==> src/rtl/mem_bus_arbiter.sv <==
// mem_bus_arbiter: shares one external memory port between fetch, read-stage
// and write-stage requesters with fixed priority write > read > fetch.
// One bus transaction in flight at a time; read data returns with a one-cycle
// valid pulse to the owner.
// Optional feature macro: MEM_BUS_ARBITER_LOCK_EN enables bus locking so a
// locked load (r_lock) is followed atomically by the write stage's store.
module mem_bus_arbiter #(
    parameter int AW = 32,
    parameter int DW = 32
) (
    input  logic          clock,
    input  logic          reset_n,
    input  logic          f_req,
    input  logic [AW-1:0] f_address,
    output logic [DW-1:0] f_data,
    output logic          f_valid,
    input  logic          r_req,
    input  logic [AW-1:0] r_address,
    input  logic          r_lock,
    output logic [DW-1:0] r_data,
    output logic          r_valid,
    input  logic          w_req,
    input  logic [AW-1:0] w_address,
    input  logic [DW-1:0] w_data,
    output logic          w_valid,
    output logic [AW-1:0] mem_address,
    output logic          mem_read,
    output logic          mem_write,
    output logic [DW-1:0] mem_writedata,
    input  logic [DW-1:0] mem_readdata,
    input  logic          mem_waitrequest,
    input  logic          mem_readdatavalid,
    output logic [1:0]    grant
);

    typedef enum logic [1:0] {IDLE, ISSUE, WAIT_DATA, LOCKED} state_t;

    localparam logic [1:0] OWN_NONE = 2'd0;
    localparam logic [1:0] OWN_F    = 2'd1;
    localparam logic [1:0] OWN_R    = 2'd2;
    localparam logic [1:0] OWN_W    = 2'd3;

    state_t        state_q, state_d;
    logic [1:0]    owner_q, owner_d;
    logic [AW-1:0] addr_q, addr_d;
    logic [DW-1:0] wdata_q, wdata_d;
    logic          lock_q, lock_d;
    logic          flush_q, flush_d;
    logic [DW-1:0] f_data_q, f_data_d;
    logic [DW-1:0] r_data_q, r_data_d;
    logic          f_valid_q, f_valid_d;
    logic          r_valid_q, r_valid_d;
    logic          w_valid_q, w_valid_d;

    logic          lock_req;
    logic          owner_req;
    logic          w_elig, r_elig, f_elig;

`ifdef MEM_BUS_ARBITER_LOCK_EN
    assign lock_req = r_lock;
`else
    // Lock input is deliberately ignored in this build.
    logic unused_r_lock;
    assign unused_r_lock = r_lock;
    assign lock_req      = 1'b0;
`endif

    // A requester whose valid pulses this cycle still holds its old req;
    // masking it keeps the stale request from being granted again.
    assign w_elig = w_req & ~w_valid_q;
    assign r_elig = r_req & ~r_valid_q;
    assign f_elig = f_req & ~f_valid_q;

    // Current owner's request line, used to detect a flush mid-transaction.
    always_comb begin
        owner_req = 1'b0;
        case (owner_q)
            OWN_F:   owner_req = f_req;
            OWN_R:   owner_req = r_req;
            OWN_W:   owner_req = w_req;
            default: owner_req = 1'b0;
        endcase
    end

    // State and datapath registers.
    always_ff @(posedge clock or negedge reset_n) begin
        if (!reset_n) begin
            state_q   <= IDLE;
            owner_q   <= OWN_NONE;
            addr_q    <= '0;
            wdata_q   <= '0;
            lock_q    <= 1'b0;
            flush_q   <= 1'b0;
            f_data_q  <= '0;
            r_data_q  <= '0;
            f_valid_q <= 1'b0;
            r_valid_q <= 1'b0;
            w_valid_q <= 1'b0;
        end else begin
            state_q   <= state_d;
            owner_q   <= owner_d;
            addr_q    <= addr_d;
            wdata_q   <= wdata_d;
            lock_q    <= lock_d;
            flush_q   <= flush_d;
            f_data_q  <= f_data_d;
            r_data_q  <= r_data_d;
            f_valid_q <= f_valid_d;
            r_valid_q <= r_valid_d;
            w_valid_q <= w_valid_d;
        end
    end

    // Next-state: arbitration, bus handshake tracking and completion pulses.
    always_comb begin
        state_d   = state_q;
        owner_d   = owner_q;
        addr_d    = addr_q;
        wdata_d   = wdata_q;
        lock_d    = lock_q;
        f_data_d  = f_data_q;
        r_data_d  = r_data_q;
        f_valid_d = 1'b0;
        r_valid_d = 1'b0;
        w_valid_d = 1'b0;
        // Once the owner lets go, the transaction finishes silently.
        flush_d   = flush_q |
                    (((state_q == ISSUE) || (state_q == WAIT_DATA)) & ~owner_req);
        case (state_q)
            IDLE: begin
                if (w_elig) begin
                    owner_d = OWN_W;
                    addr_d  = w_address;
                    wdata_d = w_data;
                    lock_d  = 1'b0;
                    flush_d = 1'b0;
                    state_d = ISSUE;
                end else if (r_elig) begin
                    owner_d = OWN_R;
                    addr_d  = r_address;
                    lock_d  = lock_req;
                    flush_d = 1'b0;
                    state_d = ISSUE;
                end else if (f_elig) begin
                    owner_d = OWN_F;
                    addr_d  = f_address;
                    lock_d  = 1'b0;
                    flush_d = 1'b0;
                    state_d = ISSUE;
                end
            end
            ISSUE: begin
                if (!mem_waitrequest) begin
                    if (owner_q == OWN_W) begin
                        w_valid_d = ~flush_d;
                        state_d   = lock_q ? LOCKED : IDLE;
                    end else begin
                        state_d = WAIT_DATA;
                    end
                end
            end
            WAIT_DATA: begin
                if (mem_readdatavalid) begin
                    if (!flush_d) begin
                        if (owner_q == OWN_F) begin
                            f_data_d  = mem_readdata;
                            f_valid_d = 1'b1;
                        end else begin
                            r_data_d  = mem_readdata;
                            r_valid_d = 1'b1;
                        end
                    end
                    state_d = lock_q ? LOCKED : IDLE;
                end
            end
            LOCKED: begin
                // Only the store completing the atomic pair may use the bus.
                if (w_elig) begin
                    owner_d = OWN_W;
                    addr_d  = w_address;
                    wdata_d = w_data;
                    flush_d = 1'b0;
                    state_d = ISSUE;
                end else if (!lock_req) begin
                    lock_d  = 1'b0;
                    state_d = IDLE;
                end
            end
            default: state_d = IDLE;
        endcase
    end

    // Bus command and grant outputs decoded from the registered state.
    always_comb begin
        mem_read  = 1'b0;
        mem_write = 1'b0;
        grant     = OWN_NONE;
        if (state_q == ISSUE) begin
            mem_read  = (owner_q != OWN_W);
            mem_write = (owner_q == OWN_W);
        end
        if ((state_q == ISSUE) || (state_q == WAIT_DATA)) begin
            grant = owner_q;
        end
    end

    assign mem_address   = addr_q;
    assign mem_writedata = wdata_q;
    assign f_data        = f_data_q;
    assign r_data        = r_data_q;
    assign f_valid       = f_valid_q;
    assign r_valid       = r_valid_q;
    assign w_valid       = w_valid_q;

endmodule

==> config.mk <==
export PLATFORM = asap7
export DESIGN_NAME = mem_bus_arbiter
export DESIGN_NICKNAME = d
export VERILOG_FILES = /design/src/rtl/mem_bus_arbiter.sv
export SDC_FILE = /design/constraint.sdc
export NUM_CORES = 1
export LEC_CHECK = 0
export ABC_AREA = 1
export BUFFER_PORTS_ARGS = -buffer_cell BUFx2_ASAP7_75t_R
export CORE_AREA = 1.2 1.2 15.9 16.1
export CORNER = WC
export CTS_CLUSTER_DIAMETER = 8
export DETAILED_ROUTE_END_ITERATION = 7
export DIE_AREA = 0 0 17.1 17.3
export GPL_TIMING_DRIVEN = 0
export PLACE_DENSITY = 0.89
export SLEW_MARGIN = 5
export SYNTH_ARGS = -nofsm -noshare
export SYNTH_HDL_FRONTEND = slang
export SYNTH_SLANG_ARGS = --single-unit
==> constraint.sdc <==
# times in ps, capacitances in fF
create_clock -name clock -period 510 [get_ports clock]
set_input_delay 51 -clock clock [delete_from_list [all_inputs] [get_ports clock]]
set_output_delay 51 -clock clock [all_outputs]
set_load 0.5 [all_outputs]
Yosys cells after proc, flatten, opt, wreduce, memory -nomap -nowiden
Index checks and enable logic that the tools add are counted.
Storage, ports and cells
  logic and storage cells: 87
  input port bits: 168
  register bits after elaboration: 137
  output and inout bits: 135
Operators by class
  bitwise logic cells: 11
  mux-type cells: 43
  reduce and logical (&&, ||, !) cells: 10
  equal/unequal tests: 12
Operators with widths (number)
  32-bit two-way mux: 4
  32-bit case mux with 2 select lines: 1
  1-bit two-way mux: 22
  2-bit two-way mux: 11
  2-bit inequality test (second input constant): 5
  3-bit AND reduction: 3
  2-bit == test (second input constant): 4
  2-bit case mux with 4 select lines: 1
  4-bit AND reduction: 2
  1-bit inverter: 6
  1-bit AND: 4
  2-bit by 1-bit == test with 1-bit output (second input constant): 2
  4-bit inequality test (second input constant): 1
  1-bit case mux with 2 select lines: 2
  2-bit case mux with 2 select lines: 1
  1-bit case mux with 3 select lines: 1
  2-bit zero test: 1
  2-bit AND reduction: 1
  2-bit nonzero test: 1
  2-bit OR reduction: 1
  1-bit logical OR: 1
  1-bit OR: 1

Depth between registers and ports, before layout
Gate-level depths: netlist of run 1.
  depth in word-level cells: 9
  mapped depth: 8
  mapped depth without buffers: 8

Least setup slack after synthesis of run 1
No wires, ideal clock.
  kind: reg-to-reg
  start: reg owner_q[0]
  end: reg f_data_q[22], in the netlist f_data[22]
  data arrival time: 382.4 ps
  data required time: 473.3 ps
  library setup time: 36.7 ps
  clock period less this slack: 419.1 ps
  cell stages (with the launch flop): 9
  buffers on the path: 1
  slack: 90.9 ps
  cell sequence: DFFASRHQNx1 > INVx1 > NOR2x1 > NOR2x1 > INVx1 > AOI21x1 > NAND2x2 > BUFx6f > OAI21x1
Between the ends
  cells in the longest elaborated chain, start to end: 7
  elaborated cells on any way between the ends: 9
  those cells by class: 3 x eq/ne; 1 x mux; 4 x bitwise; 1 x reduce/logical
Ends and longest elaborated chain
  start: declaration: RTL line 44  | logic [1:0] owner_q, owner_d;
  start signal: assignment: RTL line 101  | owner_q <= owner_d;
  2-bit == test / 2-bit by 1-bit == test with 1-bit output (equally long branches): RTL line 77, 165
  1-bit case mux with 3 select lines: RTL line 77  | case (owner_q)
  1-bit inverter: RTL line 128  | (((state_q == ISSUE) || (state_q == WAIT_DATA)) & ~owner_req);
  1-bit AND: RTL line 128
  1-bit OR: RTL line 127  | flush_d = flush_q |
  1-bit inverter (no source line)
  4-bit AND reduction (no source line) *
  end signal: assignment: RTL line 106  | f_data_q <= f_data_d;
  end: declaration: RTL line 49  | logic [DW-1:0] f_data_q, f_data_d;
Mark *: on every way between the ends. The rest lies on a longest branch, timed or not.
A chain may end at the register's enable or synchronous reset.

Final worst setup path of run 1
  start: reg owner_q[0]
  end: reg f_data_q[30], in the netlist f_data[30]
The elaborated chain is that of the path after synthesis.

==> metrics.cfg, run 1 <==
[outcome]
status=complete, no violations

[global_route]
groute.usage.overall_pct=12.85
grt_pass1_wl_mm=4.921
grt_remaining_overflow=0
grt_max_degree=54
grt_pass1_vias=9617

[sta]
finalSetupViolations=0
finalHoldViolCount=0
rsz0062_at_grt=false
max_freq_ghz=2.112
hold-worst-slack_ps=5.029
slew_headroom_pct=28.60
fin_crit_ps=473.5
skew_ps=7.870
fin_crit_sh_pct=92.85
tightestPinTransition_ps=228.5
finalSetupTns_ps=0
finalMaxSlewViolations=0

[critical_path]
required_ps=597
startpoint_type=register
r2r_end=f_data[30]
cp_max_fo=10
path_class=register to register
rr_startpoint=owner_q[0]
r2r_slack_ps=36
worstPathArrival_ps=560
ff2ff_path_depth=8
worstSetupEndpointType=register

[route]
final_antenna_net_count=0
routed_wl_mm=3.134
dr.pass1.iters=4
routed_via_density=6.333
route.detailed.drc=0
dr_wl_m3_mm=1.605
dr_total_vias=10040
drtIter0Drc=121
wl_m2_um=950
wl_m4_um=434
wire_per_inst_um=1.977

[placed_design]
gp_congestion=0.5627
dp_hpwl_mm=2.209
io_buffers=301
placed_cell_area_um2=142.0
placedCellCount=1343

[synth]
synthTopCellsByArea=DFFASRHQNx1 (47%), OAI21x1 (28%), INVx1 (7.0%)
syn_area_per_cell_um2=0.1381
yosys_warnings=1
synth_compound_area_share_pct=33.71
synth_largest_area_cell=DFFASRHQNx1
synth_async_sr_flop_share_pct=100.0
synthAdderAreaFrac_pct=0
synth_seq_cells=136
yosysTopAreaCellShare_pct=46.84
syn_inst=797
synthXorXnorAreaFrac_pct=0.1457
synth_area_um2=110.1
ys_seq_area_share_pct=46.84
yosys.area_share.simple_pct=8.041
yosys.cell_types.count=21
synth_comb_area_leader=compound AO/OA/AOI/OAI gates
postSynth.topFlopCell=DFFASRHQNx1

[min_path]
hold_end=mem_address[28]
hp-class=input pin to register
worstHoldStart=r_address[28]
holdPathStages=5

[finish]
final_cells=1585
antennaDiodeCount=0
finish.instance_area_um2=162.8
drive_gt1_share_pct=43.94
area_delta_synth_final_pct=47.94
fin_nets=1633

[power]
comb_power_share_pct=53.0
p_sw_share_pct=40.48
p_clk_share_pct=16.2
power_w=0.001493
leakagePower_nw=1607
p_per_area_nw_per_um2=9167
p_switching_w=0.0006043
p_seq_share_pct=30.8
internal_power_w=0.0008868
ir_drop_uv=3554

[floorplan]
io_pins=303
die-area_um2=295.8
die_h_um=17.30
start_util_pct=51.59
fp.dieW_um=17.10
design.core.area_um2=213.4
row_count=54

[cts]
cts_made_buffers=17
clock_path_buffers=2
cts_sinks=136
postCtsSetupBuffers=0
clockRootBuffer=BUFx4
clk_pin_slew_ps=24
clkLatencyLatePin_ps=122
cts_tree=done
htree_levels=4
cts_resized=0

[flow_run]
drv_cap=0

cell usage after synthesis, types with 2 or more instances:
| cell type | n |
|---|---|
| NOR2x1 | 69 |
| AND2x2 | 6 |
| DFFASRHQNx1 | 136 |
| AND3x1 | 4 |
| AOI21x1 | 2 |
| NOR2x2 | 4 |
| BUFx2 | 36 |
| OAI21x1 | 261 |
| NAND2x1 | 6 |
| NAND2x2 | 2 |
| OA21x2 | 33 |
| AO21x1 | 35 |
| BUFx6f | 7 |
| BUFx3 | 7 |
| INVx2 | 6 |
| INVx1 | 177 |
| AND2x4 | 2 |
worst max-delay path: stages (launching register included):
cell and delay, ps:
DFFASRHQNx1 121, INVx1 60, NOR2x1 32, NOR2x1 28
INVx1 20, AOI21x1 53, NAND2x2 47, BUFx6f 48
OAI21x1 24
stage by stage:
stage               util [%]  worst slack, ps
floorplan                  -            90.93
global placement       66.11            39.77
detailed placement     66.56            47.99
CTS                    76.32            43.09
global route           76.32            20.33
finish                 76.32            36.49
registers in the layout (all words and copies together), names as in the netlist:
name / flops
f_data: 32
mem_address: 32
mem_writedata: 32
flush_q: 1
state_q: 2
r_data: 32
r_valid: 1
w_valid: 1
f_valid: 1
owner_q: 2
placed cells by master, fill, tap and decap left out, types with 2 or more instances in the layout:
cell	count
NAND2x2	2
NOR2x2	4
INVx5	5
AND3x1	4
BUFx2	547
BUFx10	19
AND2x2	6
AND2x4	2
CKINVDCx5p33	2
AOI21x1	2
BUFx3	7
BUFx24	2
NAND2x1	6
DFFASRHQNx1	136
OA21x2	33
BUFx6f	8
AO21x1	35
INVx2	6
OAI21x1	261
INVx3	3
TIEHIx1	136
INVx1	177
NOR2x1	69
worst max-delay path by stage:
stage               startpoint              end  cells past startpoint
detailed placement  owner_q[0]        f_data[8]                      8
CTS                 owner_q[0]        r_data[5]                      8
global placement       reset_n  mem_address[17]                      1
global route        owner_q[0]        r_data[6]                      8
floorplan           owner_q[0]       f_data[22]                      8
finish              owner_q[0]       f_data[30]                      8
per-layer routing:
| metal | GRT usage [%] | share of wire, % |
|---|---|---|
| M2 | 25.48 | 30 |
| M3 | 27.61 | 51 |
| M4 | 5.737 | 14 |
| M5 | 3.810 | 4.6 |
| M6 | 0 | 0 |
| M7 | 0 | 0 |
power groups by stage:
stage,Sequential [W],Clock [W],Combinational [W]
after floorplan,0.000456,0,0.000525
after global placement,0.000461,0,0.000735
after detailed placement,0.000463,0,0.000749
after CTS,0.000458,0.000244,0.000785
after global routing,0.000466,0.000253,0.000833
final,0.000460,0.000242,0.000791
cells by family after synthesis:
family                 after synthesis
buffers and inverters              233
other                                1
XOR/XNOR                             1
AND/OR/NAND/NOR                     95
flip-flops                         136
AO/OA/AOI/OAI                      331
layout make-up:
class / count / area, um^2
plain buffers: 50 / 4.257
clock buffers: 20 / 3.980
clock inverters: 11 / 1.458
fillers: 941 / 50.53
inverters: 183 / 8.092
multi-input cells: 427 / 46.12
flip-flops and latches: 136 / 51.55
well taps: 108 / 3.149
tie cells: 136 / 5.949
repair buffers: 514 / 38.27
what timing repair did:
action                                 4_1_cts  5_1_grt
hold buffers                               211        0
endpoints found under the hold margin      182        0
setup endpoints to repair                    0        0
Note: power is estimated with default switching activity, not from simulation.
==> run 2: changes to the inputs <==
--- a/config.mk
+++ b/config.mk
@@ -7,13 +7,14 @@
 export LEC_CHECK = 0
 export ABC_AREA = 1
 export BUFFER_PORTS_ARGS = -buffer_cell BUFx2_ASAP7_75t_R
-export CORE_AREA = 1.2 1.2 15.9 16.1
+export CORE_AREA = 1.2 1.2 15.8 16
 export CORNER = WC
+export CTS_BUF_LIST = BUFx2_ASAP7_75t_R BUFx4_ASAP7_75t_R BUFx8_ASAP7_75t_R
 export CTS_CLUSTER_DIAMETER = 8
 export DETAILED_ROUTE_END_ITERATION = 7
-export DIE_AREA = 0 0 17.1 17.3
+export DIE_AREA = 0 0 17 17.2
 export GPL_TIMING_DRIVEN = 0
-export PLACE_DENSITY = 0.89
+export PLACE_DENSITY = 0.9
 export SLEW_MARGIN = 5
 export SYNTH_ARGS = -nofsm -noshare
 export SYNTH_HDL_FRONTEND = slang
==> run 2 against run 1 <==
  * Die area decreased by 1.2%
  * Hold slack got worse by 0.21 ps
  * Cell count fell by 0.69%
  * Sequential power about the same
  * Non-clock buffer count shrank 12
  * Final area shrank 0.99%
  * Critical path type unchanged
  * Largest cell class unchanged
==> metrics.cfg, run 2 (synthesis gave the netlist of run 1 again) <==
[sta]
fin_crit_sh_pct=91.91  ; was 92.85%
slew_headroom_pct=19.52  ; was 28.60%
finalSetupTns_ps=0  ; unchanged
rsz0062_at_grt=false  ; unchanged
fin_crit_ps=468.7  ; was 473.5 ps
tightestPinTransition_ps=257.5  ; was 228.5 ps
skew_ps=8.899  ; was 7.870 ps
max_freq_ghz=2.133  ; was 2.112 GHz
finalMaxSlewViolations=0  ; unchanged
finalSetupViolations=0  ; unchanged
finalHoldViolCount=0  ; unchanged

[route]
wire_per_inst_um=1.978  ; was 1.977 um
route.detailed.drc=0  ; unchanged
wl_m2_um=898  ; was 950 um
wl_m4_um=493  ; was 434 um
dr.pass1.iters=5  ; was 4
dr_total_vias=9853  ; was 10040
routed_via_density=6.260  ; was 6.333
drtIter0Drc=134  ; was 121
final_antenna_net_count=0  ; unchanged
dr_wl_m3_mm=1.594  ; was 1.605 mm
routed_wl_mm=3.113  ; was 3.134 mm

[floorplan]
row_count=54  ; unchanged
start_util_pct=51.97  ; was 51.59%
io_pins=303  ; unchanged
die_h_um=17.20  ; was 17.30 um
fp.dieW_um=17  ; was 17.10 um
die-area_um2=292.4  ; was 295.8 um^2
design.core.area_um2=211.8  ; was 213.4 um^2

[cts]
cts_tree=done  ; unchanged
cts_sinks=136  ; unchanged
clock_path_buffers=2  ; unchanged
htree_levels=4  ; unchanged
postCtsSetupBuffers=0  ; unchanged
clk_pin_slew_ps=26  ; was 24 ps
cts_made_buffers=17  ; unchanged
clkLatencyLatePin_ps=115  ; was 122 ps
clockRootBuffer=BUFx4  ; unchanged

[placed_design]
dp_hpwl_mm=2.202  ; was 2.209 mm
gp_congestion=0.5660  ; was 0.5627
placed_cell_area_um2=142.0  ; unchanged
placedCellCount=1343  ; unchanged
io_buffers=301  ; unchanged

[finish]
finish.instance_area_um2=161.2  ; was 162.8 um^2
antennaDiodeCount=0  ; unchanged
area_delta_synth_final_pct=46.47  ; was 47.94%
final_util_pct=76.12  ; was 76.32%
fin_nets=1621  ; was 1633
drive_gt1_share_pct=43.52  ; was 43.94%
final_common_cell=BUFx2  ; unchanged
layout_common_cells=BUFx2 (535), OAI21x1 (261), INVx1 (177)  ; was BUFx2 (547), OAI21x1 (261), INVx1 (177)
final_cells=1574  ; was 1585

[critical_path]
r2r_end=f_data[22]  ; was f_data[30]
path_class=register to register  ; unchanged
r2r_slack_ps=41  ; was 36 ps
crit_end=f_data[22]  ; was f_data[30]
cp_num_buf_inv=3  ; unchanged
worstPathCellList=INVx1 -> NOR2x1 -> NOR2x1 -> INVx1 -> AOI21x1 -> NAND2x2 -> BUFx6f -> OAI21x1  ; unchanged
cpPeakStageDelay_ps=120  ; was 121 ps
worstSetupEndpointType=register  ; unchanged
startpoint_type=register  ; unchanged
ff2ff_path_depth=8  ; unchanged
rr_startpoint=owner_q[0]  ; unchanged
critPathSlowestCell=DFFASRHQNx1  ; unchanged
timing.critical_path.from=owner_q[0]  ; unchanged
worstPathArrival_ps=547  ; was 560 ps
cp_max_fo=10  ; unchanged
crit_family=buffers and inverters  ; unchanged
required_ps=589  ; was 597 ps
cp_num_cells=8  ; unchanged

[global_route]
use_m4_pct=6.558  ; was 5.737%
use_m3_pct=27.78  ; was 27.61%
grt_remaining_overflow=0  ; unchanged
grt_pass1_vias=9734  ; was 9617
grt_pass1_wl_mm=4.874  ; was 4.921 mm
use_m2_pct=25.32  ; was 25.48%
busiest_layer=M3  ; unchanged
groute.usage.overall_pct=12.93  ; was 12.85%
grt_max_degree=54  ; unchanged

[flow_run]
drv_cap=0  ; unchanged

[outcome]
status=complete, no violations  ; unchanged

[power]
power_w=0.001454  ; was 0.001493 W
p_per_area_nw_per_um2=9022  ; was 9167 nW/um^2
ir_drop_uv=3521  ; was 3554 uV
leakagePower_nw=1573  ; was 1607 nW

[min_path]
hp-class=input pin to asynchronous set/reset pin  ; was input pin to register

run 2: layer usage:
metal | vias to the layer above | share of wire, %
M1 | 3681 | -
M2 | 5178 | 29
M3 | 833 | 51
M4 | 159 | 16
M5 | 2 | 4.0
M6 | 0 | 0
M7 | - | 0
run 2: worst min-delay path by stage:
stage	start	to	slack (ps)	cells past startpoint
after CTS	reset_n	mem_writedata[9]	4	4
after global placement	w_data[1]	mem_writedata[1]	87	2
after floorplan	reset_n	f_data[0]	23	0
after global routing	reset_n	f_data[27]	1	4
final	reset_n	mem_writedata[21]	5	4
after detailed placement	reset_n	mem_writedata[10]	62	1
run 2: repair_timing:
item	in CTS	in global routing
hold buffers	199	0
endpoints found under the hold margin	168	0
gates resized for setup	0	0
run 2: worst register-to-register path, stage by stage (launching register included):
cell         delay (ps)
DFFASRHQNx1         120
INVx1                59
NOR2x1               32
NOR2x1               28
INVx1                20
AOI21x1              51
NAND2x2              47
BUFx6f               48
OAI21x1              29
run 2: layout make-up:
class                      instances  area, um^2
buffer                            50       4.257
clock buffer                      18       3.076
clock inverter                    14       1.618
fill                             899       50.58
inverter                         183       8.092
multi-input combinational        427       46.12
sequential                       136       51.55
tap                              108       3.149
tie                              136       5.949
timing repair buffer             502       37.40
run 2: power breakdown:
group	switching [W]	leakage (nW)	internal (W)
logic	0.000450	1190	0.000341
clock network	0.000101	76.5	0.000102
registers	0.0000517	303	0.000408
total	0.000603	1570	0.000850
run 2: per-stage QoR:
step	setup slack, ps	hold WS [ps]
2_1_floorplan	90.93	22.75
3_3_place_gp	41.99	87.28
3_5_place_dp	48.16	62.41
4_1_cts	43.41	4.102
5_1_grt	20.15	1.282
6_report	41.28	4.815
==> run 3: changes to the inputs <==
--- a/config.mk
+++ b/config.mk
@@ -7,14 +7,16 @@
 export LEC_CHECK = 0
 export ABC_AREA = 1
 export BUFFER_PORTS_ARGS = -buffer_cell BUFx2_ASAP7_75t_R
-export CORE_AREA = 1.2 1.2 15.8 16
+export CELL_PAD_IN_SITES_DETAIL_PLACEMENT = 1
+export CELL_PAD_IN_SITES_GLOBAL_PLACEMENT = 1
+export CORE_AREA = 1.2 1.2 17.7 17.9
 export CORNER = WC
 export CTS_BUF_LIST = BUFx2_ASAP7_75t_R BUFx4_ASAP7_75t_R BUFx8_ASAP7_75t_R
 export CTS_CLUSTER_DIAMETER = 8
 export DETAILED_ROUTE_END_ITERATION = 7
-export DIE_AREA = 0 0 17 17.2
+export DIE_AREA = 0 0 18.9 19.1
 export GPL_TIMING_DRIVEN = 0
-export PLACE_DENSITY = 0.9
+export PLACE_DENSITY_LB_ADDON = 0.1
 export SLEW_MARGIN = 5
 export SYNTH_ARGS = -nofsm -noshare
 export SYNTH_HDL_FRONTEND = slang
==> run 3 against run 2 <==
  * Power shrank 0.37%
  * Clock power is essentially flat
  * Via count shrank 2.9%
  * Clock skew shrank 1.3 ps
  * Count of clock-buffer cells in the layout is the same
  * Non-clock buffer count grew 1
  * Maximum frequency grew 1.5%
  * Die area grew 23%
  * Global-route usage shrank 2.3 points
==> metrics.cfg, run 3 (synthesis gave the netlist of run 1 again) <==
[global_route]
grt_remaining_overflow=0  ; unchanged
groute.usage.overall_pct=10.68  ; was 12.93%
grt_max_degree=50  ; was 54
grt_pass1_vias=9606  ; was 9734
grt_pass1_wl_mm=4.949  ; was 4.874 mm

[cts]
cts_made_buffers=17  ; unchanged
cts_tree=done  ; unchanged
cts_sinks=136  ; unchanged
clock_path_buffers=2  ; unchanged
postCtsSetupBuffers=0  ; unchanged
clockRootBuffer=BUFx4  ; unchanged
htree_levels=4  ; unchanged
clk_pin_slew_ps=28  ; was 26 ps
clkLatencyLatePin_ps=115  ; about the same
holdBufCountCts=200  ; was 199

[sta]
finalSetupTns_ps=0  ; unchanged
fin_crit_sh_pct=90.52  ; was 91.91%
tightestPinTransition_ps=139.3  ; was 257.5 ps
fin_crit_ps=461.6  ; was 468.7 ps
fin_ws_ps=48.37  ; was 41.28 ps
skew_ps=7.576  ; was 8.899 ps
rsz0062_at_grt=false  ; unchanged
finalSetupViolations=0  ; unchanged
finalMaxSlewViolations=0  ; unchanged
hold-worst-slack_ps=12.10  ; was 4.815 ps
slew_headroom_pct=56.48  ; was 19.52%
finalHoldViolCount=0  ; unchanged
max_freq_ghz=2.166  ; was 2.133 GHz

[power]
ir_drop_uv=4555  ; was 3521 uV
p_seq_share_pct=31.5  ; was 31.6%
p_switching_w=0.0005968  ; was 0.0006027 W
comb_power_share_pct=54.2  ; was 54.4%
p_per_area_nw_per_um2=8958  ; was 9022 nW/um^2
leakagePower_nw=1577  ; was 1573 nW
p_clk_share_pct=14.2  ; was 13.9%
internal_power_w=0.0008506  ; was 0.0008501 W
p_sw_share_pct=41.19  ; was 41.44%

[critical_path]
rr_startpoint=owner_q[0]  ; unchanged
critPathSlowestCell=DFFASRHQNx1  ; unchanged
crit_family=buffers and inverters  ; unchanged
cpPeakStageDelay_ps=119  ; was 120 ps
worstPathArrival_ps=546  ; was 547 ps
required_ps=594  ; was 589 ps
r2r_end=f_data[2]  ; was f_data[22]
worstPathCellList=INVx1 -> NOR2x1 -> NOR2x1 -> INVx1 -> AOI21x1 -> NAND2x2 -> BUFx6f -> OAI21x1  ; unchanged
timing.critical_path.from=owner_q[0]  ; unchanged
ff2ff_path_depth=8  ; unchanged
crit_end=f_data[2]  ; was f_data[22]
cp_num_buf_inv=3  ; unchanged
r2r_slack_ps=48  ; was 41 ps
path_class=register to register  ; unchanged
worstSetupEndpointType=register  ; unchanged
cp_num_cells=8  ; unchanged
startpoint_type=register  ; unchanged
cp_max_fo=10  ; unchanged

[route]
dr_wl_m3_mm=1.518  ; was 1.594 mm
wl_m2_mm=1.130  ; was 898 um
route.detailed.drc=0  ; unchanged
dr_total_vias=9566  ; was 9853
routed_via_density=6.028  ; was 6.260
drtIter0Drc=124  ; was 134
wl_m4_um=343  ; was 493 um
routed_wl_mm=3.164  ; was 3.113 mm
final_antenna_net_count=0  ; unchanged
wire_per_inst_um=1.994  ; was 1.978 um
dr.pass1.iters=3  ; was 5
route.top_layer_used=M5

[floorplan]
start_util_pct=40.71  ; was 51.97%
design.core.area_um2=270.4  ; was 211.8 um^2
die-area_um2=361.0  ; was 292.4 um^2
row_count=61  ; was 54
io_pins=303  ; unchanged
fp.dieW_um=18.90  ; was 17 um
die_h_um=19.10  ; was 17.20 um

[flow_run]
drv_cap=0  ; unchanged

[placed_design]
io_buffers=301  ; unchanged
preCtsSetupSlack_ps=49.73  ; was 48.16 ps
placed_cell_area_um2=142.4  ; was 142.0 um^2
gp_congestion=0.5440  ; was 0.5660
dp_hpwl_mm=2.295  ; was 2.202 mm

[finish]
layout_common_cells=BUFx2 (535), OAI21x1 (261), INVx1 (177)  ; unchanged
fin_nets=1622  ; was 1621
drive_gt1_share_pct=43.48  ; was 43.52%
area_delta_synth_final_pct=46.96  ; was 46.47%
final_common_cell=BUFx2  ; unchanged
fillCellCount=2197  ; was 899
antennaDiodeCount=0  ; unchanged
finish.instance_area_um2=161.8  ; was 161.2 um^2

[min_path]
hp-class=input pin to register  ; was input pin to asynchronous set/reset pin
worstHoldStart=r_address[16]

[outcome]
status=complete, no violations  ; unchanged

run 3: worst min path at each step:
stage | end | slack, ps | depth (start not counted)
after floorplan | f_data[0] | 23 | 0
after CTS | mem_address[13] | 8 | 5
final | mem_address[16] | 12 | 5
after global routing | mem_address[12] | 4 | 5
after global placement | mem_writedata[21] | 87 | 2
after detailed placement | f_data[18] | 68 | 1
run 3: area by class of cell:
type / count / area [um^2] / share of cell area, %
Buffer: 50 / 4.257 / 2.632
Clock buffer: 18 / 3.076 / 1.902
Clock inverter: 12 / 1.575 / 0.9735
Inverter: 183 / 8.092 / 5.003
Multi-Input combinational cell: 427 / 46.12 / 28.51
Sequential cell: 136 / 51.55 / 31.87
Tap cell: 122 / 3.558 / 2.199
Tie cell: 136 / 5.949 / 3.678
Timing Repair Buffer: 503 / 37.57 / 23.23
run 3: power by group through the flow:
stage                     sequential [W]  clock, W  combinational [W]
after floorplan                 0.000456         0           0.000525
after global placement          0.000461         0           0.000746
after detailed placement        0.000462         0           0.000756
after CTS                       0.000456  0.000210           0.000792
after global routing            0.000463  0.000217           0.000837
final                           0.000457  0.000206           0.000786
run 3: metrics by stage:
stage	std cells	total power, W	util, %
floorplan	932	0.0009814	-
global placement	1355	0.001207	52.32
detailed placement	1357	0.001218	52.67
CTS	1587	0.001458	59.83
global route	1587	0.001518	59.83
finish	1587	0.001449	59.83
run 3: routing by layer:
layer / vias up / global-route usage, %
M1: 3681 / -
M2: 5147 / 22.30
M3: 562 / 21.55
M4: 176 / 4.811
M5: 0 / 3.815
M6: 0 / 0
M7: - / 0
run 3: tightest hold or removal path, cell delays in order:
cell     delay (ps)
BUFx2            24
NOR2x1           14
OA21x2           28
BUFx2            24
OAI21x1          13
